[src/rtl/tri_pkg.sv]
// Shared types and constants for the triangle edge-setup block.
// The edge pair table gives the vertex indices (i, j) that each edge spans.
package tri_pkg;

    typedef enum logic [1:0] {
        IDLE   = 2'd0,
        MUL    = 2'd1,
        COMMIT = 2'd2
    } state_t;

    localparam int COORD_W   = 8;
    localparam int AB_W      = 9;
    localparam int C_W       = 17;
    localparam int NUM_VERTS = 3;
    localparam int NUM_BYTES = 2 * NUM_VERTS;

    localparam logic [1:0] EDGE_PAIR [NUM_VERTS][2] = '{
        '{2'd0, 2'd1},
        '{2'd1, 2'd2},
        '{2'd2, 2'd0}
    };

endpackage

[src/rtl/tri_loader.sv]
// Byte collector: gathers x0,y0,x1,y1,x2,y2 into a shadow bank and
// raises shadow_full until the scheduler takes the triangle with swap.
module tri_loader
    import tri_pkg::*;
(
    input  logic                               clk,
    input  logic                               rst_n,
    input  logic [COORD_W-1:0]                 in_data,
    input  logic                               in_valid,
    input  logic                               swap,
    output logic                               in_ready,
    output logic                               shadow_full,
    output logic [NUM_VERTS-1:0][COORD_W-1:0]  shadow_x,
    output logic [NUM_VERTS-1:0][COORD_W-1:0]  shadow_y
);

    logic [NUM_BYTES-1:0][COORD_W-1:0] bank_reg;
    logic [2:0]                        idx_reg;
    logic                              full_reg;
    logic                              accept;

    // A full bank blocks loading, so accept and swap never coincide.
    assign accept      = in_valid && !full_reg;
    assign in_ready    = !full_reg;
    assign shadow_full = full_reg;

    always_ff @(posedge clk or negedge rst_n) begin
        if (!rst_n) begin
            idx_reg  <= '0;
            full_reg <= 1'b0;
            bank_reg <= '0;
        end else begin
            if (accept) begin
                bank_reg[idx_reg] <= in_data;
                if (idx_reg == 3'(NUM_BYTES - 1)) begin
                    idx_reg  <= '0;
                    full_reg <= 1'b1;
                end else begin
                    idx_reg <= idx_reg + 3'd1;
                end
            end else if (swap) begin
                full_reg <= 1'b0;
            end
        end
    end

    generate
        for (genvar gi = 0; gi < NUM_VERTS; gi++) begin : g_vert
            assign shadow_x[gi] = bank_reg[2*gi];
            assign shadow_y[gi] = bank_reg[2*gi+1];
        end
    endgenerate

endmodule

[src/rtl/tri_sched.sv]
// Triangle edge-setup: swaps in a loaded triangle at frame_end, computes
// A/B/C for three edges over six cycles with one multiplier, then commits.
module tri_sched
    import tri_pkg::*;
(
    input  logic                       clk,
    input  logic                       rst_n,
    input  logic [COORD_W-1:0]         in_data,
    input  logic                       in_valid,
    output logic                       in_ready,
    input  logic                       frame_end,
    output logic                       busy,
    output logic                       params_valid,
    output logic signed [AB_W-1:0]     edge_a0,
    output logic signed [AB_W-1:0]     edge_a1,
    output logic signed [AB_W-1:0]     edge_a2,
    output logic signed [AB_W-1:0]     edge_b0,
    output logic signed [AB_W-1:0]     edge_b1,
    output logic signed [AB_W-1:0]     edge_b2,
    output logic signed [C_W-1:0]      edge_c0,
    output logic signed [C_W-1:0]      edge_c1,
    output logic signed [C_W-1:0]      edge_c2
);

    state_t state_reg, state_next;
    logic [1:0] e_reg;
    logic       phase_reg;
    logic       swap;
    logic       shadow_full;

    logic [NUM_VERTS-1:0][COORD_W-1:0] shadow_x, shadow_y;
    logic [COORD_W-1:0] x_reg [NUM_VERTS];
    logic [COORD_W-1:0] y_reg [NUM_VERTS];

    logic signed [AB_W-1:0] a_stg [NUM_VERTS];
    logic signed [AB_W-1:0] b_stg [NUM_VERTS];
    logic signed [C_W-1:0]  c_stg [NUM_VERTS];
    logic signed [AB_W-1:0] a_out [NUM_VERTS];
    logic signed [AB_W-1:0] b_out [NUM_VERTS];
    logic signed [C_W-1:0]  c_out [NUM_VERTS];
    logic                   valid_reg;

    logic [1:0]             vi, vj;
    logic [COORD_W-1:0]     mul_a, mul_b;
    logic [2*COORD_W-1:0]   product;
    logic signed [C_W-1:0]  prod_ext;
    logic signed [AB_W-1:0] a_val, b_val;

    tri_loader u_loader (
        .clk         (clk),
        .rst_n       (rst_n),
        .in_data     (in_data),
        .in_valid    (in_valid),
        .swap        (swap),
        .in_ready    (in_ready),
        .shadow_full (shadow_full),
        .shadow_x    (shadow_x),
        .shadow_y    (shadow_y)
    );

    // A frame_end is only honoured with a complete triangle and an idle engine.
    assign swap = frame_end && shadow_full && (state_reg == IDLE);
    assign busy = (state_reg != IDLE);

    always_ff @(posedge clk or negedge rst_n) begin
        if (!rst_n) begin
            state_reg <= IDLE;
        end else begin
            state_reg <= state_next;
        end
    end

    always_comb begin
        state_next = state_reg;
        case (state_reg)
            IDLE:    if (swap) state_next = MUL;
            MUL:     if (e_reg == 2'd2 && phase_reg) state_next = COMMIT;
            COMMIT:  state_next = IDLE;
            default: state_next = IDLE;
        endcase
    end

    // Phase 0 multiplies xi*yj, phase 1 multiplies xj*yi for the same edge.
    assign vi      = EDGE_PAIR[e_reg][0];
    assign vj      = EDGE_PAIR[e_reg][1];
    assign mul_a   = phase_reg ? x_reg[vj] : x_reg[vi];
    assign mul_b   = phase_reg ? y_reg[vi] : y_reg[vj];
    assign product = mul_a * mul_b;
    assign prod_ext = $signed({1'b0, product});
    assign a_val   = $signed({1'b0, y_reg[vi]}) - $signed({1'b0, y_reg[vj]});
    assign b_val   = $signed({1'b0, x_reg[vj]}) - $signed({1'b0, x_reg[vi]});

    always_ff @(posedge clk or negedge rst_n) begin
        if (!rst_n) begin
            e_reg     <= '0;
            phase_reg <= 1'b0;
            valid_reg <= 1'b0;
            for (int v = 0; v < NUM_VERTS; v++) begin
                x_reg[v] <= '0;
                y_reg[v] <= '0;
                a_stg[v] <= '0;
                b_stg[v] <= '0;
                c_stg[v] <= '0;
                a_out[v] <= '0;
                b_out[v] <= '0;
                c_out[v] <= '0;
            end
        end else begin
            if (swap) begin
                e_reg     <= '0;
                phase_reg <= 1'b0;
                for (int v = 0; v < NUM_VERTS; v++) begin
                    x_reg[v] <= shadow_x[v];
                    y_reg[v] <= shadow_y[v];
                end
            end
            if (state_reg == MUL) begin
                phase_reg <= ~phase_reg;
                if (phase_reg) begin
                    e_reg        <= (e_reg == 2'd2) ? 2'd0 : e_reg + 2'd1;
                    c_stg[e_reg] <= c_stg[e_reg] - prod_ext;
                end else begin
                    a_stg[e_reg] <= a_val;
                    b_stg[e_reg] <= b_val;
                    c_stg[e_reg] <= prod_ext;
                end
            end
            // All nine coefficients become visible together.
            if (state_reg == COMMIT) begin
                valid_reg <= 1'b1;
                for (int v = 0; v < NUM_VERTS; v++) begin
                    a_out[v] <= a_stg[v];
                    b_out[v] <= b_stg[v];
                    c_out[v] <= c_stg[v];
                end
            end
        end
    end

    assign params_valid = valid_reg;
    assign edge_a0 = a_out[0];
    assign edge_a1 = a_out[1];
    assign edge_a2 = a_out[2];
    assign edge_b0 = b_out[0];
    assign edge_b1 = b_out[1];
    assign edge_b2 = b_out[2];
    assign edge_c0 = c_out[0];
    assign edge_c1 = c_out[1];
    assign edge_c2 = c_out[2];

endmodule

[config.mk]
export PLATFORM = ihp-sg13g2
export DESIGN_NAME = tri_sched
export DESIGN_NICKNAME = d
export VERILOG_FILES = /design/src/rtl/tri_pkg.sv /design/src/rtl/tri_loader.sv /design/src/rtl/tri_sched.sv
export SDC_FILE = /design/constraint.sdc
export NUM_CORES = 1
export LEC_CHECK = 0
export ABC_AREA = 1
export BUFFER_PORTS_ARGS = -buffer_cell sg13g2_buf_2
export CORE_MARGIN = 24
export CORE_UTILIZATION = 30
export CTS_CLUSTER_DIAMETER = 150
export CTS_CLUSTER_SIZE = 5
export DETAILED_ROUTE_END_ITERATION = 10
export SETUP_SLACK_MARGIN = 0.5
export SLEW_MARGIN = 30
export SYNTH_ARGS = -nofsm -noshare
export SYNTH_HDL_FRONTEND = slang
export SYNTH_SLANG_ARGS = --single-unit
[constraint.sdc]
create_clock -name clk -period 3.9 [get_ports clk]
set_input_delay 0.39 -clock clk [delete_from_list [all_inputs] [get_ports clk]]
set_output_delay 0.39 -clock clk [all_outputs]
set_load 0.02 [all_outputs]
==> flow_summary.html, run 1 <==
<table>
<tr><th>Metric</th><th>Value</th></tr>
<tr><th colspan="2">Cells and area</th></tr>
<tr><td>Net count reported at finish</td><td>2779</td></tr>
<tr><td>Flip-flop count of the largest register, all copies and words added</td><td>~50</td></tr>
<tr><td>Area growth from synthesis to layout</td><td>28.4%</td></tr>
<tr><td>Top Registers</td><td>c_stg (51), a_stg (27), b_stg (27)</td></tr>
<tr><td>Finished layout cell area</td><td>0.0407 sq mm</td></tr>
<tr><td>Fraction of layout instances using a drive strength above 1</td><td>0.194</td></tr>
<tr><td>Top reg by flops</td><td>c_stg</td></tr>
<tr><td>Diode insertion count for antenna repair</td><td>0</td></tr>
<tr><th colspan="2">STA</th></tr>
<tr><td>Tmin final</td><td>4.16 ns</td></tr>
<tr><td>Relative slew slack</td><td>0.851</td></tr>
<tr><td>Number of failing hold endpoints at the final stage</td><td>0</td></tr>
<tr><td>Worst Tran Pin Value</td><td>0.373 ns</td></tr>
<tr><td>Number of max-fanout violations in the final report</td><td>1</td></tr>
<tr><td>Unrepaired setup endpoints after global routing</td><td>true</td></tr>
<tr><td>Peak clock frequency supported by timing</td><td>240 MHz</td></tr>
<tr><td>Post-Route Skew</td><td>0.0628 ns</td></tr>
<tr><td>Max-slew violation count</td><td>0</td></tr>
<tr><td>Setup Viol. Count Final</td><td>34</td></tr>
<tr><td>Worst path setup slack after routing</td><td>-0.263 ns</td></tr>
<tr><td>Portion of the clock cycle consumed by the worst path in the final layout</td><td>1.07</td></tr>
<tr><th colspan="2">Synth</th></tr>
<tr><td>Number of register bits inferred by synthesis</td><td>316</td></tr>
<tr><td>Net count after synthesis</td><td>2087</td></tr>
<tr><td>Per-instance average area after synthesis</td><td>15.3 sq um</td></tr>
<tr><td>Most instantiated cells after synthesis</td><td>424 x nand2_1, 316 x dfrbpq_1, 196 x nand3_1, 196 x o21ai_1, 195 x inv_1</td></tr>
<tr><td>Number of distinct library cell variants in the gate-level netlist after synthesis</td><td>31</td></tr>
<tr><td>Yosys Warn Count</td><td>1</td></tr>
<tr><td>Cell type contributing the most total cell area after synthesis</td><td>dfrbpq_1</td></tr>
<tr><td>Most used DFF post-synth</td><td>dfrbpq_1</td></tr>
<tr><td>Top cells by area, synth</td><td>dfrbpq_1 49%, nand2_1 9.7%, nand3_1 5.6%, o21ai_1 5.6%, mux2_1 5.0%</td></tr>
<tr><td>Mapped cell area</td><td>0.0317 sq mm</td></tr>
<tr><td>Most common cell in the synthesized netlist</td><td>nand2_1</td></tr>
<tr><td>Post-synthesis sequential area ratio</td><td>0.489</td></tr>
<tr><td>Synth Instances</td><td>roughly 2100</td></tr>
<tr><td>Area share of the largest cell type after synthesis</td><td>0.489</td></tr>
<tr><th colspan="2">Routing</th></tr>
<tr><td>Average detailed-routed wire length per instance</td><td>25.8 microns</td></tr>
<tr><td>Total length of routed wires</td><td>71300 microns</td></tr>
<tr><td>Router iterations before antenna repair</td><td>5</td></tr>
<tr><td>Mean number of vias per cell</td><td>between 5 and 6</td></tr>
<tr><td>Post-detailed-route count of antenna-violating nets</td><td>0</td></tr>
<tr><td>1st-iter DRT viols</td><td>between 1000 and 1500</td></tr>
<tr><td>DRC viols</td><td>0</td></tr>
<tr><td>Vias after detailed routing</td><td>16300</td></tr>
<tr><th colspan="2">Clock network</th></tr>
<tr><td>Clock tree from TritonCTS</td><td>built</td></tr>
<tr><td>Inserted Clock Buffers</td><td>a little over 80</td></tr>
<tr><td>Root buffer cell</td><td>buf_16</td></tr>
<tr><td>H-tree level count</td><td>4</td></tr>
<tr><td>Clock Pin Slew Worst Setup and Hold Paths</td><td>0.02 ns</td></tr>
<tr><td>Max Root-Sink Buffers</td><td>3</td></tr>
<tr><td>Insertion delay to the later sink of the worst-skew pair</td><td>0.35 ns</td></tr>
<tr><td>Number of sinks handled by clock tree synthesis</td><td>316</td></tr>
<tr><th colspan="2">Global route</th></tr>
<tr><td>Overall routing resource usage</td><td>0.0641</td></tr>
<tr><td>Wire length of the first global-routing pass</td><td>107000 microns</td></tr>
<tr><td>Number of antenna violations at the first check in global routing</td><td>0</td></tr>
<tr><td>Maximum number of pins on one net before global-route repair</td><td>17</td></tr>
<tr><td>Total global routing overflow</td><td>0</td></tr>
<tr><td>Number of global-route vias before repair</td><td>between 15000 and 20000</td></tr>
<tr><th colspan="2">Floorplan</th></tr>
<tr><td>Tap cells</td><td>0</td></tr>
<tr><td>Full die area</td><td>0.139 sq mm</td></tr>
<tr><td>Vertical die dimension</td><td>373 microns</td></tr>
<tr><td>Die Wd</td><td>373 microns</td></tr>
<tr><td># IOs</td><td>120</td></tr>
<tr><td>Site row count</td><td>85</td></tr>
<tr><td>Area of the core region</td><td>between 0.1 and 0.15 sq mm</td></tr>
<tr><td>Initial cell density of the core</td><td>0.304</td></tr>
<tr><th colspan="2">Place</th></tr>
<tr><td>Area post-placement</td><td>0.0333 sq mm</td></tr>
<tr><td>Placement-stage worst setup slack</td><td>-0.0523 ns</td></tr>
<tr><td>Gpl congestion</td><td>0.473</td></tr>
<tr><td>PortBufs</td><td>119</td></tr>
<tr><td>Post-DP HPWL</td><td>around 49000 microns</td></tr>
<tr><th colspan="2">Critical path</th></tr>
<tr><td>Delay-heaviest family, CP</td><td>buffers and inverters</td></tr>
<tr><td>Sort of element at the end of the critical path</td><td>register</td></tr>
<tr><td>Most numerous cell on the critical path</td><td>buf_1</td></tr>
<tr><td>Type of element launching the critical path</td><td>register</td></tr>
<tr><td>Classification of the worst setup path</td><td>reg2reg</td></tr>
<tr><td>Largest stage delay on the critical path</td><td>approximately 0.25 ns</td></tr>
<tr><td>Buffer and inverter count on the worst path</td><td>34</td></tr>
<tr><td>Data required time of the critical path</td><td>4.10 ns</td></tr>
<tr><td>Slowest cell on the critical path</td><td>dfrbpq_2</td></tr>
<tr><td>Data arrival time of the critical path</td><td>4.36 ns</td></tr>
<tr><td>Critical path peak fanout</td><td>5</td></tr>
<tr><th colspan="2">Min path</th></tr>
<tr><td>Classification of the worst-slack hold path</td><td>in2reg</td></tr>
<tr><th colspan="2">Status</th></tr>
<tr><td>Result of the run</td><td>finished, violations left</td></tr>
<tr><td>Violations in the final reports</td><td>max-fanout violations, negative setup slack</td></tr>
<tr><th colspan="2">Flow run</th></tr>
<tr><td>Max_cap viols</td><td>0</td></tr>
</table>
[worst min-delay path, delay by kind of cell]
kind                   cells  cell delay (ns)
and+or+nand+nor            1             0.04
AOI/OAI and AO/OA          1             0.04
buffers and inverters      1             0.06
[per-stage QoR]
step | util | cells | setup TNS [ns] | hold WS (ns)
5_1_grt | 0.390 | 2767 | -11.83 | 0.0762
2_1_floorplan | - | 2075 | 0 | 0.267
6_report | 0.390 | 2767 | -4.52 | 0.256
3_5_place_dp | 0.319 | 2320 | -0.236 | 0.275
3_3_place_gp | 0.319 | 2320 | 0 | 0.273
4_1_cts | 0.380 | 2707 | 0 | 0.213
[cell type report]
cell class              count  area (sq um)
clock buffers              82          3700
clock inverters             1          5.44
fillers                  6403         63600
inverters                 205          1200
multi-input cells        1442         14300
flip-flops and latches    316         15500
repair buffers            721          5990
[layout by cell type, fill, tap and decap left out, drive strengths merged, types with 2 or more instances in the layout]
cell type and instances:
a21o 12, a21oi 105, a221oi 16, and2 14
buf 803, dfrbpq 316, inv 206, mux2 88
nand2 476, nand2b 45, nand3 196, nand3b 2
nor2 168, nor2b 15, nor3 4, o21ai 196
xnor2 55, xor2 48
[per-layer routing]
metal   global-route usage  routed length, microns  part of all wire  vias to the layer above
Metal1                   -                       -                 -                     8364
Metal2               0.158                   36700              0.51                     7262
Metal3               0.100                   29700              0.42                      651
Metal4             0.00468                    4900             0.069                       15
Metal5                   0                      44           0.00062                        -
[final timing paths]
kind	start	to	slack, ns	cells past startpoint
setup / recovery	e_reg[1]	b_stg[17]	-0.26	45
hold / removal	in_data[1]	u_loader.shadow_y[17]	0.26	3
setup reg to reg	e_reg[1]	b_stg[17]	-0.26	45
hold reg to reg	params_valid	params_valid	0.28	1
max in group asynchronous	rst_n	u_loader.idx_reg[1]	2.37	6
min in group asynchronous	rst_n	edge_c0[10]	0.29	1
[repair_timing]
| item | in CTS | in global routing |
|---|---|---|
| hold buffers | 0 | 0 |
| pin swaps | 116 | 88 |
| setup buffers | 304 | 60 |
| endpoints found under the setup margin | 23 | 64 |
| resized for setup | 101 | 139 |
[kinds of logic after synthesis]
| group | count (synthesis) | share of synthesized area |
|---|---|---|
| buffers and inverters | 317 | 0.0785 |
| muxes | 88 | 0.0504 |
| AOI/OAI and AO/OA | 330 | 0.0999 |
| and+or+nand+nor | 921 | 0.235 |
| DFF | 316 | 0.489 |
| xor gates and xnor gates | 103 | 0.0472 |
Power of run 1 is not shown: default switching activity piles up to over one toggle a cycle in this logic, so the estimate is an artifact.
==> inputs of run 2 (changes only) <==
--- a/config.mk
+++ b/config.mk
@@ -5,7 +5,6 @@
 export SDC_FILE = /design/constraint.sdc
 export NUM_CORES = 1
 export LEC_CHECK = 0
-export ABC_AREA = 1
 export BUFFER_PORTS_ARGS = -buffer_cell sg13g2_buf_2
 export CORE_MARGIN = 24
 export CORE_UTILIZATION = 30
==> run 2 against run 1 <==
Net effect:
- the run still ends with max-fanout violations, negative setup slack unresolved
- first-iteration DRC count grew 9.1%
- synthesized cell count grew 2.1%
- utilization shrank 1.6 points
- sequential share of layout area shrank 2.6 points
- hold slack gained 0.012 ns
- die area grew 10%
- design area grew 7.2%
- count of clock-buffer cells in the layout grew 3
- global-route usage grew 0.10 points
- sequential cell count is the same
==> flow_summary.html, run 2 <==
<table>
<tr><th>Metric</th><th>Value</th></tr>
<tr><th colspan="2">Status</th></tr>
<tr><td>Result of the run</td><td>finished, violations left</td></tr>
<tr><td>Violations in the final reports</td><td>max-fanout violations, negative setup slack</td></tr>
<tr><th colspan="2">STA</th></tr>
<tr><td>Unrepaired setup endpoints after global routing</td><td>true</td></tr>
<tr><td>Number of failing hold endpoints at the final stage</td><td>0 (unchanged)</td></tr>
<tr><td>Post-Route Skew</td><td>0.0321 ns (-0.0307 ns)</td></tr>
<tr><td>Number of max-fanout violations in the final report</td><td>1 (unchanged)</td></tr>
<tr><td>Worst path setup slack after routing</td><td>-0.543 ns (-0.281 ns)</td></tr>
<tr><td>Setup Viol. Count Final</td><td>21 (-38%)</td></tr>
<tr><td>Peak clock frequency supported by timing</td><td>225 MHz (-6.3%)</td></tr>
<tr><td>Max-slew violation count</td><td>0 (unchanged)</td></tr>
<tr><td>Portion of the clock cycle consumed by the worst path in the final layout</td><td>1.14 (+0.0720)</td></tr>
<tr><td>Worst Tran Pin Value</td><td>1.21 ns (+0.834 ns)</td></tr>
<tr><td>Relative slew slack</td><td>0.519 (-0.332)</td></tr>
<tr><td>Tmin final</td><td>4.44 ns (+0.281 ns)</td></tr>
<tr><th colspan="2">Floorplan</th></tr>
<tr><td>Initial cell density of the core</td><td>0.303 (-0.000888)</td></tr>
<tr><td>Die Wd</td><td>391 microns (+4.9%)</td></tr>
<tr><td>Area of the core region</td><td>0.117 sq mm (+12%)</td></tr>
<tr><td>Full die area</td><td>0.153 sq mm (+10%)</td></tr>
<tr><td>Tap cells</td><td>0 (unchanged)</td></tr>
<tr><td># IOs</td><td>120 (unchanged)</td></tr>
<tr><td>Site row count</td><td>90 (+5.9%)</td></tr>
<tr><td>Vertical die dimension</td><td>391 microns (+4.9%)</td></tr>
<tr><th colspan="2">Place</th></tr>
<tr><td>Placement-stage worst setup slack</td><td>-0.465 ns (-0.412 ns)</td></tr>
<tr><td>Gpl congestion</td><td>0.531 (+12%)</td></tr>
<tr><td>Post-DP HPWL</td><td>62200 microns (+26%)</td></tr>
<tr><td>PortBufs</td><td>119 (unchanged)</td></tr>
<tr><th colspan="2">Critical path</th></tr>
<tr><td>Data arrival time of the critical path</td><td>4.63 ns (+0.27 ns)</td></tr>
<tr><td>Data required time of the critical path</td><td>4.08 ns (-0.02 ns)</td></tr>
<tr><td>Most numerous cell on the critical path</td><td>buf_1</td></tr>
<tr><td>Sort of element at the end of the critical path</td><td>register</td></tr>
<tr><td>Classification of the worst setup path</td><td>reg2reg</td></tr>
<tr><td>Slowest cell on the critical path</td><td>o21ai_1</td></tr>
<tr><td>Type of element launching the critical path</td><td>register</td></tr>
<tr><td>Largest stage delay on the critical path</td><td>0.24 ns (about the same)</td></tr>
<tr><td>Critical path peak fanout</td><td>5 (unchanged)</td></tr>
<tr><th colspan="2">Global route</th></tr>
<tr><td>Number of antenna violations at the first check in global routing</td><td>0 (unchanged)</td></tr>
<tr><td>Maximum number of pins on one net before global-route repair</td><td>17 (unchanged)</td></tr>
<tr><td>Total global routing overflow</td><td>0 (unchanged)</td></tr>
<tr><td>Wire length of the first global-routing pass</td><td>121000 microns (+13%)</td></tr>
<tr><td>Number of global-route vias before repair</td><td>17300 (+7.8%)</td></tr>
<tr><td>Overall routing resource usage</td><td>0.0651 (+0.00103)</td></tr>
<tr><th colspan="2">Clock network</th></tr>
<tr><td>Clock tree from TritonCTS</td><td>built</td></tr>
<tr><td>Inserted Clock Buffers</td><td>81 (unchanged)</td></tr>
<tr><td>Root buffer cell</td><td>buf_16</td></tr>
<tr><td>H-tree level count</td><td>4 (unchanged)</td></tr>
<tr><td>Number of sinks handled by clock tree synthesis</td><td>316 (unchanged)</td></tr>
<tr><td>Insertion delay to the later sink of the worst-skew pair</td><td>0.32 ns (-0.03 ns)</td></tr>
<tr><td>Hold-fix buffers, CTS</td><td>0 (unchanged)</td></tr>
<tr><td>Max Root-Sink Buffers</td><td>3 (unchanged)</td></tr>
<tr><td>Clock Pin Slew Worst Setup and Hold Paths</td><td>0.02 ns (about the same)</td></tr>
<tr><th colspan="2">Synth</th></tr>
<tr><td>Number of distinct library cell variants in the gate-level netlist after synthesis</td><td>40 (+29%)</td></tr>
<tr><td>Cell type contributing the most total cell area after synthesis</td><td>dfrbpq_1</td></tr>
<tr><td>Net count after synthesis</td><td>2131 (+2.1%)</td></tr>
<tr><td>Per-instance average area after synthesis</td><td>16.7 sq um (+9.2%)</td></tr>
<tr><td>Most instantiated cells after synthesis</td><td>316 x dfrbpq_1, 266 x mux2_1, 259 x nand2_1</td></tr>
<tr><td>Synth Instances</td><td>2119 (+2.1%)</td></tr>
<tr><td>Most common cell in the synthesized netlist</td><td>dfrbpq_1</td></tr>
<tr><td>Area share of the largest cell type after synthesis</td><td>0.438 (-0.0504)</td></tr>
<tr><td>Most used DFF post-synth</td><td>dfrbpq_1</td></tr>
<tr><td>Mapped cell area</td><td>0.0353 sq mm (+12%)</td></tr>
<tr><td>Yosys Warn Count</td><td>1 (unchanged)</td></tr>
<tr><td>Top cells by area, synth</td><td>dfrbpq_1 44%, mux2_1 14%, nand2_1 5.3%, o21ai_1 5.3%, xnor2_1 4.2%</td></tr>
<tr><td>Post-synthesis sequential area ratio</td><td>0.438 (-0.0504)</td></tr>
<tr><td>Number of register bits inferred by synthesis</td><td>316 (unchanged)</td></tr>
<tr><th colspan="2">Cells and area</th></tr>
<tr><td>Top Registers</td><td>c_stg (51), a_stg (27), b_stg (27)</td></tr>
<tr><td>Area of the multi-input gates</td><td>0.0171 sq mm (+20%)</td></tr>
<tr><td>Fraction of layout instances using a drive strength above 1</td><td>0.137 (-0.0566)</td></tr>
<tr><td>Diode insertion count for antenna repair</td><td>0 (unchanged)</td></tr>
<tr><td>Top reg by flops</td><td>c_stg</td></tr>
<tr><td>Count of fill cells added during filler insertion</td><td>7211 (+13%)</td></tr>
<tr><td>Most frequent cells in the layout</td><td>605 x buf_1, 313 x dfrbpq_1, 265 x mux2_1</td></tr>
<tr><td>Flip-flop count of the largest register, all copies and words added</td><td>51 (unchanged)</td></tr>
<tr><td>Final core utilization</td><td>0.374 (-0.0160)</td></tr>
<tr><td>Area growth from synthesis to layout</td><td>23.5%</td></tr>
<tr><td>Net count reported at finish</td><td>2795 (+0.58%)</td></tr>
<tr><td>Sequential Area</td><td>0.0155 sq mm (about the same)</td></tr>
<tr><td>Most frequent standard cell in the layout excluding fill and tap cells</td><td>buf_1</td></tr>
<tr><th colspan="2">Routing</th></tr>
<tr><td>Mean number of vias per cell</td><td>6.35 (+7.9%)</td></tr>
<tr><td>Total length of routed wires</td><td>79600 microns (+12%)</td></tr>
<tr><td>Post-detailed-route count of antenna-violating nets</td><td>0 (unchanged)</td></tr>
<tr><td>DRC viols</td><td>0 (unchanged)</td></tr>
<tr><td>Router iterations before antenna repair</td><td>5 (unchanged)</td></tr>
<tr><td>Average detailed-routed wire length per instance</td><td>28.6 microns (+11%)</td></tr>
<tr><td>1st-iter DRT viols</td><td>1115 (+9.1%)</td></tr>
<tr><td>Vias after detailed routing</td><td>17700 (+8.7%)</td></tr>
<tr><th colspan="2">Min path</th></tr>
<tr><td>Classification of the worst-slack hold path</td><td>reg2reg</td></tr>
<tr><th colspan="2">Flow run</th></tr>
<tr><td>Max_cap viols</td><td>0 (unchanged)</td></tr>
</table>
## run 2: cell count changes after synthesis, sizes merged, moves of 31 or more
cell / previous run / this run
a22oi: 1 / 50
xnor2: 55 / 102
and2: 14 / 45
buf: 112 / 256
nor3: 4 / 35
nand3: 196 / 42
nor2: 168 / 96
mux2: 88 / 267
a221oi: 16 / 61
inv: 205 / 60
nand2: 476 / 261
## run 2: worst max-delay path: cells and delay by family, from the launching register on
family | cells | cell delay (ns)
XOR/XNOR | 4 | 0.58
multiplexers | 2 | 0.32
buffers and inverters | 24 | 1.90
AND/OR/NAND/NOR | 4 | 0.39
flip-flops | 1 | 0.20
AO/OA/AOI/OAI | 6 | 0.94
## run 2: logic make-up after synthesis
family                 share of synthesized area
XOR/XNOR                                  0.0588
AND/OR/NAND/NOR                            0.149
multiplexers                               0.137
buffers and inverters                     0.0831
AO/OA/AOI/OAI                              0.133
flip-flops                                 0.438
## run 2: per-layer routing
layer | track usage | share of wire | wire [microns]
Metal2 | 0.164 | 0.52 | 41400
Metal3 | 0.100 | 0.42 | 33700
Metal4 | 0.00292 | 0.056 | 4420
Metal5 | 0 | 0.00067 | 53
## run 2: metrics by stage
step	setup TNS (ns)	instance area [sq um]	instances	hold WS [ns]
finish	-8.44	43600	2786	0.268
global route	-18.27	43600	2786	0.189
CTS	-3.62	42900	2723	0.256
detailed placement	-6.19	38300	2565	0.279
global placement	-3.41	38300	2565	0.274
floorplan	-0.0836	35300	2119	0.262
## run 2: path summary, 6_finish.rpt
kind / start / depth (start not counted) / end / slack, ns
max in group asynchronous: rst_n / 6 / u_loader.shadow_full / 2.25
hold reg to reg: u_loader.shadow_y[9] / 2 / y_reg[9] / 0.27
setup reg to reg: phase_reg / 40 / c_stg[44] / -0.54
hold / removal: u_loader.shadow_y[9] / 2 / y_reg[9] / 0.27
setup / recovery: phase_reg / 40 / c_stg[44] / -0.54
min in group asynchronous: rst_n / 1 / e_reg[1] / 0.39
## run 2: what timing repair did
| item | CTS | global route |
|---|---|---|
| hold endpoints to repair | 0 | 0 |
| setup endpoints to repair | 51 | 50 |
| setup buffers | 72 | 63 |
| gates resized for setup | 62 | 45 |
| pin swaps | 63 | 81 |
## run 2: layout make-up
class	instances	area share
clock buffers	85	0.0853
clock inverters	1	0.000125
inverters	60	0.00761
multi-input cells	1487	0.393
flip-flops and latches	316	0.355
repair buffers	837	0.159
Power of run 2 is left out for the same reason.
==> inputs of run 3 (changes only) <==
--- a/config.mk
+++ b/config.mk
@@ -5,6 +5,7 @@
 export SDC_FILE = /design/constraint.sdc
 export NUM_CORES = 1
 export LEC_CHECK = 0
+export ABC_AREA = 1
 export BUFFER_PORTS_ARGS = -buffer_cell sg13g2_buf_2
 export CORE_MARGIN = 24
 export CORE_UTILIZATION = 30
==> constraint.sdc (replaced) <==
create_clock -name clk -period 3.6 [get_ports clk]
set_input_delay 0.36 -clock clk [delete_from_list [all_inputs] [get_ports clk]]
set_output_delay 0.36 -clock clk [all_outputs]
set_load 0.02 [all_outputs]
==> run 3 against run 2 <==
Net effect:
- the flow still finishes with violations (max-fanout violations, negative setup slack)
- non-clock buffer count is 78 lower
- critical path depth is 7 higher
- utilization is 1.6 points higher
- routed wire length is 16% lower
- register-to-register slack better by 0.14 ns
- first-iteration DRC count is 25% lower
- design area is 6.6% lower
- global-route usage is 0.42 points lower
- sequential share of layout area is 2.5 points higher
- via count is 11% lower
- count of clock-buffer cells in the layout is 4 lower
- maximum frequency is 11% higher
- critical path type unchanged
==> flow_summary.html, run 3 (same netlist as run 1, synthesis figures left out) <==
<table>
<tr><th>Metric</th><th>Value</th></tr>
<tr><th colspan="2">Status</th></tr>
<tr><td>Result of the run</td><td>finished, violations left</td></tr>
<tr><td>Violations in the final reports</td><td>max-fanout violations, negative setup slack</td></tr>
<tr><th colspan="2">Floorplan</th></tr>
<tr><td>Full die area</td><td>0.139 sq mm (-9.1%)</td></tr>
<tr><td>Area of the core region</td><td>0.104 sq mm (-11%)</td></tr>
<tr><td>Site row count</td><td>85 (-5.6%)</td></tr>
<tr><td># IOs</td><td>120 (unchanged)</td></tr>
<tr><td>Vertical die dimension</td><td>373 microns (-4.6%)</td></tr>
<tr><td>Die Wd</td><td>373 microns (-4.6%)</td></tr>
<tr><td>Tap cells</td><td>0 (unchanged)</td></tr>
<tr><td>Initial cell density of the core</td><td>0.304 (+0.000888)</td></tr>
<tr><th colspan="2">STA</th></tr>
<tr><td>Portion of the clock cycle consumed by the worst path in the final layout</td><td>1.11 (-0.0283)</td></tr>
<tr><td>Post-Route Skew</td><td>0.0710 ns (+0.0389 ns)</td></tr>
<tr><td>Number of failing hold endpoints at the final stage</td><td>0 (unchanged)</td></tr>
<tr><td>Max-slew violation count</td><td>0 (unchanged)</td></tr>
<tr><td>Tmin final</td><td>4.00 ns (-0.444 ns)</td></tr>
<tr><td>Sum of negative setup slack</td><td>-5.57 ns (+2.87 ns)</td></tr>
<tr><td>Worst Tran Pin Value</td><td>0.357 ns (-0.849 ns)</td></tr>
<tr><td>Number of max-fanout violations in the final report</td><td>1 (unchanged)</td></tr>
<tr><td>Peak clock frequency supported by timing</td><td>250 MHz (+11%)</td></tr>
<tr><td>Relative slew slack</td><td>0.858 (+0.339)</td></tr>
<tr><td>Unrepaired setup endpoints after global routing</td><td>true</td></tr>
<tr><td>Setup Viol. Count Final</td><td>33 (+57%)</td></tr>
<tr><td>Worst path setup slack after routing</td><td>-0.399 ns (+0.144 ns)</td></tr>
<tr><th colspan="2">Critical path</th></tr>
<tr><td>Worst reg2reg path startpoint</td><td>e_reg[0]</td></tr>
<tr><td>Classification of the worst setup path</td><td>reg2reg</td></tr>
<tr><td>Critical path peak fanout</td><td>8 (+3)</td></tr>
<tr><td>Worst setup slack for register-to-register paths</td><td>-0.40 ns (+0.14 ns)</td></tr>
<tr><td>Type of element launching the critical path</td><td>register</td></tr>
<tr><td>Largest stage delay on the critical path</td><td>0.22 ns (-0.02 ns)</td></tr>
<tr><td>Worst reg2reg path depth</td><td>47 (+18%)</td></tr>
<tr><td>Most numerous cell on the critical path</td><td>buf_1</td></tr>
<tr><td>Sort of element at the end of the critical path</td><td>register</td></tr>
<tr><td>Data arrival time of the critical path</td><td>4.20 ns (-0.43 ns)</td></tr>
<tr><td>Slowest cell on the critical path</td><td>dfrbpq_2</td></tr>
<tr><td>Data required time of the critical path</td><td>3.80 ns (-0.28 ns)</td></tr>
<tr><td>R2R Path End</td><td>b_stg[16]</td></tr>
<tr><th colspan="2">Place</th></tr>
<tr><td>Post-DP HPWL</td><td>50200 microns (-19%)</td></tr>
<tr><td>Gpl congestion</td><td>0.466 (-12%)</td></tr>
<tr><td>Placed Instances</td><td>2538 (-1.1%)</td></tr>
<tr><td>PortBufs</td><td>119 (unchanged)</td></tr>
<tr><th colspan="2">Clock network</th></tr>
<tr><td>H-tree level count</td><td>4 (unchanged)</td></tr>
<tr><td>Root buffer cell</td><td>buf_16</td></tr>
<tr><td>Insertion delay to the later sink of the worst-skew pair</td><td>0.36 ns (+0.04 ns)</td></tr>
<tr><td>Max Root-Sink Buffers</td><td>3 (unchanged)</td></tr>
<tr><td>Clock Pin Slew Worst Setup and Hold Paths</td><td>0.02 ns (about the same)</td></tr>
<tr><td>Number of sinks handled by clock tree synthesis</td><td>316 (unchanged)</td></tr>
<tr><td>Clock tree from TritonCTS</td><td>built</td></tr>
<tr><td>Inserted Clock Buffers</td><td>81 (unchanged)</td></tr>
<tr><td>Hold-fix buffers, CTS</td><td>0 (unchanged)</td></tr>
<tr><th colspan="2">Cells and area</th></tr>
<tr><td>Most frequent standard cell in the layout excluding fill and tap cells</td><td>buf_1</td></tr>
<tr><td>Top Registers</td><td>c_stg (51), a_stg (27), b_stg (27)</td></tr>
<tr><td>Net count reported at finish</td><td>2817 (+0.79%)</td></tr>
<tr><td>Area growth from synthesis to layout</td><td>28.5%</td></tr>
<tr><td>Top reg by flops</td><td>c_stg</td></tr>
<tr><td>Count of fill cells added during filler insertion</td><td>6466 (-10%)</td></tr>
<tr><td>Area of the multi-input gates</td><td>0.0141 sq mm (-18%)</td></tr>
<tr><td>Most frequent cells in the layout</td><td>574 x buf_1, 363 x nand2_1, 314 x dfrbpq_1</td></tr>
<tr><td>Finished Layout Cells</td><td>2805 (+0.68%)</td></tr>
<tr><td>Sequential Area</td><td>0.0155 sq mm (about the same)</td></tr>
<tr><td>Flip-flop count of the largest register, all copies and words added</td><td>51 (unchanged)</td></tr>
<tr><td>Diode insertion count for antenna repair</td><td>0 (unchanged)</td></tr>
<tr><td>Fraction of layout instances using a drive strength above 1</td><td>0.169 (+0.0312)</td></tr>
<tr><th colspan="2">Global route</th></tr>
<tr><td>Number of antenna violations at the first check in global routing</td><td>0 (unchanged)</td></tr>
<tr><td>Number of global-route vias before repair</td><td>15800 (-8.8%)</td></tr>
<tr><td>Total global routing overflow</td><td>0 (unchanged)</td></tr>
<tr><td>Overall routing resource usage</td><td>0.0609 (-0.00417)</td></tr>
<tr><td>Maximum number of pins on one net before global-route repair</td><td>17 (unchanged)</td></tr>
<tr><td>Wire length of the first global-routing pass</td><td>101000 microns (-16%)</td></tr>
<tr><th colspan="2">Flow run</th></tr>
<tr><td>Max_cap viols</td><td>0 (unchanged)</td></tr>
<tr><th colspan="2">Routing</th></tr>
<tr><td>Mean number of vias per cell</td><td>5.59 (-12%)</td></tr>
<tr><td>DRC viols</td><td>0 (unchanged)</td></tr>
<tr><td>1st-iter DRT viols</td><td>839 (-25%)</td></tr>
<tr><td>Router iterations before antenna repair</td><td>5 (unchanged)</td></tr>
<tr><td>Total length of routed wires</td><td>66800 microns (-16%)</td></tr>
<tr><td>Average detailed-routed wire length per instance</td><td>23.8 microns (-17%)</td></tr>
<tr><td>Vias after detailed routing</td><td>15700 (-11%)</td></tr>
<tr><td>Post-detailed-route count of antenna-violating nets</td><td>0 (unchanged)</td></tr>
<tr><th colspan="2">Min path</th></tr>
<tr><td>Source of the worst hold timing path</td><td>in_data[1]</td></tr>
<tr><td>Endpoint, Worst Hold</td><td>u_loader.shadow_y[17]</td></tr>
<tr><td>Classification of the worst-slack hold path</td><td>in2reg</td></tr>
<tr><td>Worst Hold Depth</td><td>3 (+1)</td></tr>
</table>
-- run 3: worst max path at each step --
stage | start | endpoint | slack, ns | depth (start not counted)
3_3_place_gp | e_reg[0] | c_stg[32] | -0.14 | 40
6_report | e_reg[0] | b_stg[16] | -0.40 | 47
4_1_cts | e_reg[0] | c_stg[32] | -0.04 | 39
3_5_place_dp | e_reg[0] | c_stg[15] | -0.20 | 36
5_1_grt | e_reg[0] | b_stg[16] | -0.55 | 45
2_1_floorplan | e_reg[1] | c_stg[16] | 0.25 | 42
-- run 3: cell type report --
cell class              count  area share
clock buffers              81      0.0903
clock inverters             2    0.000357
inverters                 205      0.0293
multi-input cells        1442       0.347
flip-flops and latches    316       0.380
repair buffers            759       0.153
-- run 3: per-layer routing --
metal | vias to the layer above | global-route usage | wire length (microns)
Metal3 | 290 | 0.0982 | 28800
Metal5 | - | 0 | 2
Metal1 | 8421 | - | -
Metal2 | 6971 | 0.149 | 35900
Metal4 | 2 | 0.00204 | 2030
-- run 3: critical path: cells and delay by family, from the launching register on --
kind,cells,cell delay (ns)
buffers and inverters,38,2.85
AO/OA/AOI/OAI,6,0.53
XOR/XNOR,2,0.24
flip-flops,1,0.22
AND/OR/NAND/NOR,1,0.04
-- run 3: metrics by stage --
stage	area (sq um)	util	setup WS, ns	hold WS [ns]
after global placement	34900	0.335	-0.144	0.274
after global routing	40700	0.390	-0.546	0.147
after floorplan	31700	-	0.246	0.267
final	40700	0.390	-0.399	0.245
after CTS	39900	0.383	-0.0441	0.198
after detailed placement	34900	0.335	-0.200	0.275
-- run 3: timing repair --
| action | 4_1_cts | 5_1_grt |
|---|---|---|
| hold endpoints to repair | 0 | 0 |
| pin swaps | 91 | 95 |
| resized for setup | 59 | 100 |
| endpoints found under the setup margin | 29 | 51 |
| setup buffers | 144 | 40 |
Power of run 3 is left out for the same reason.
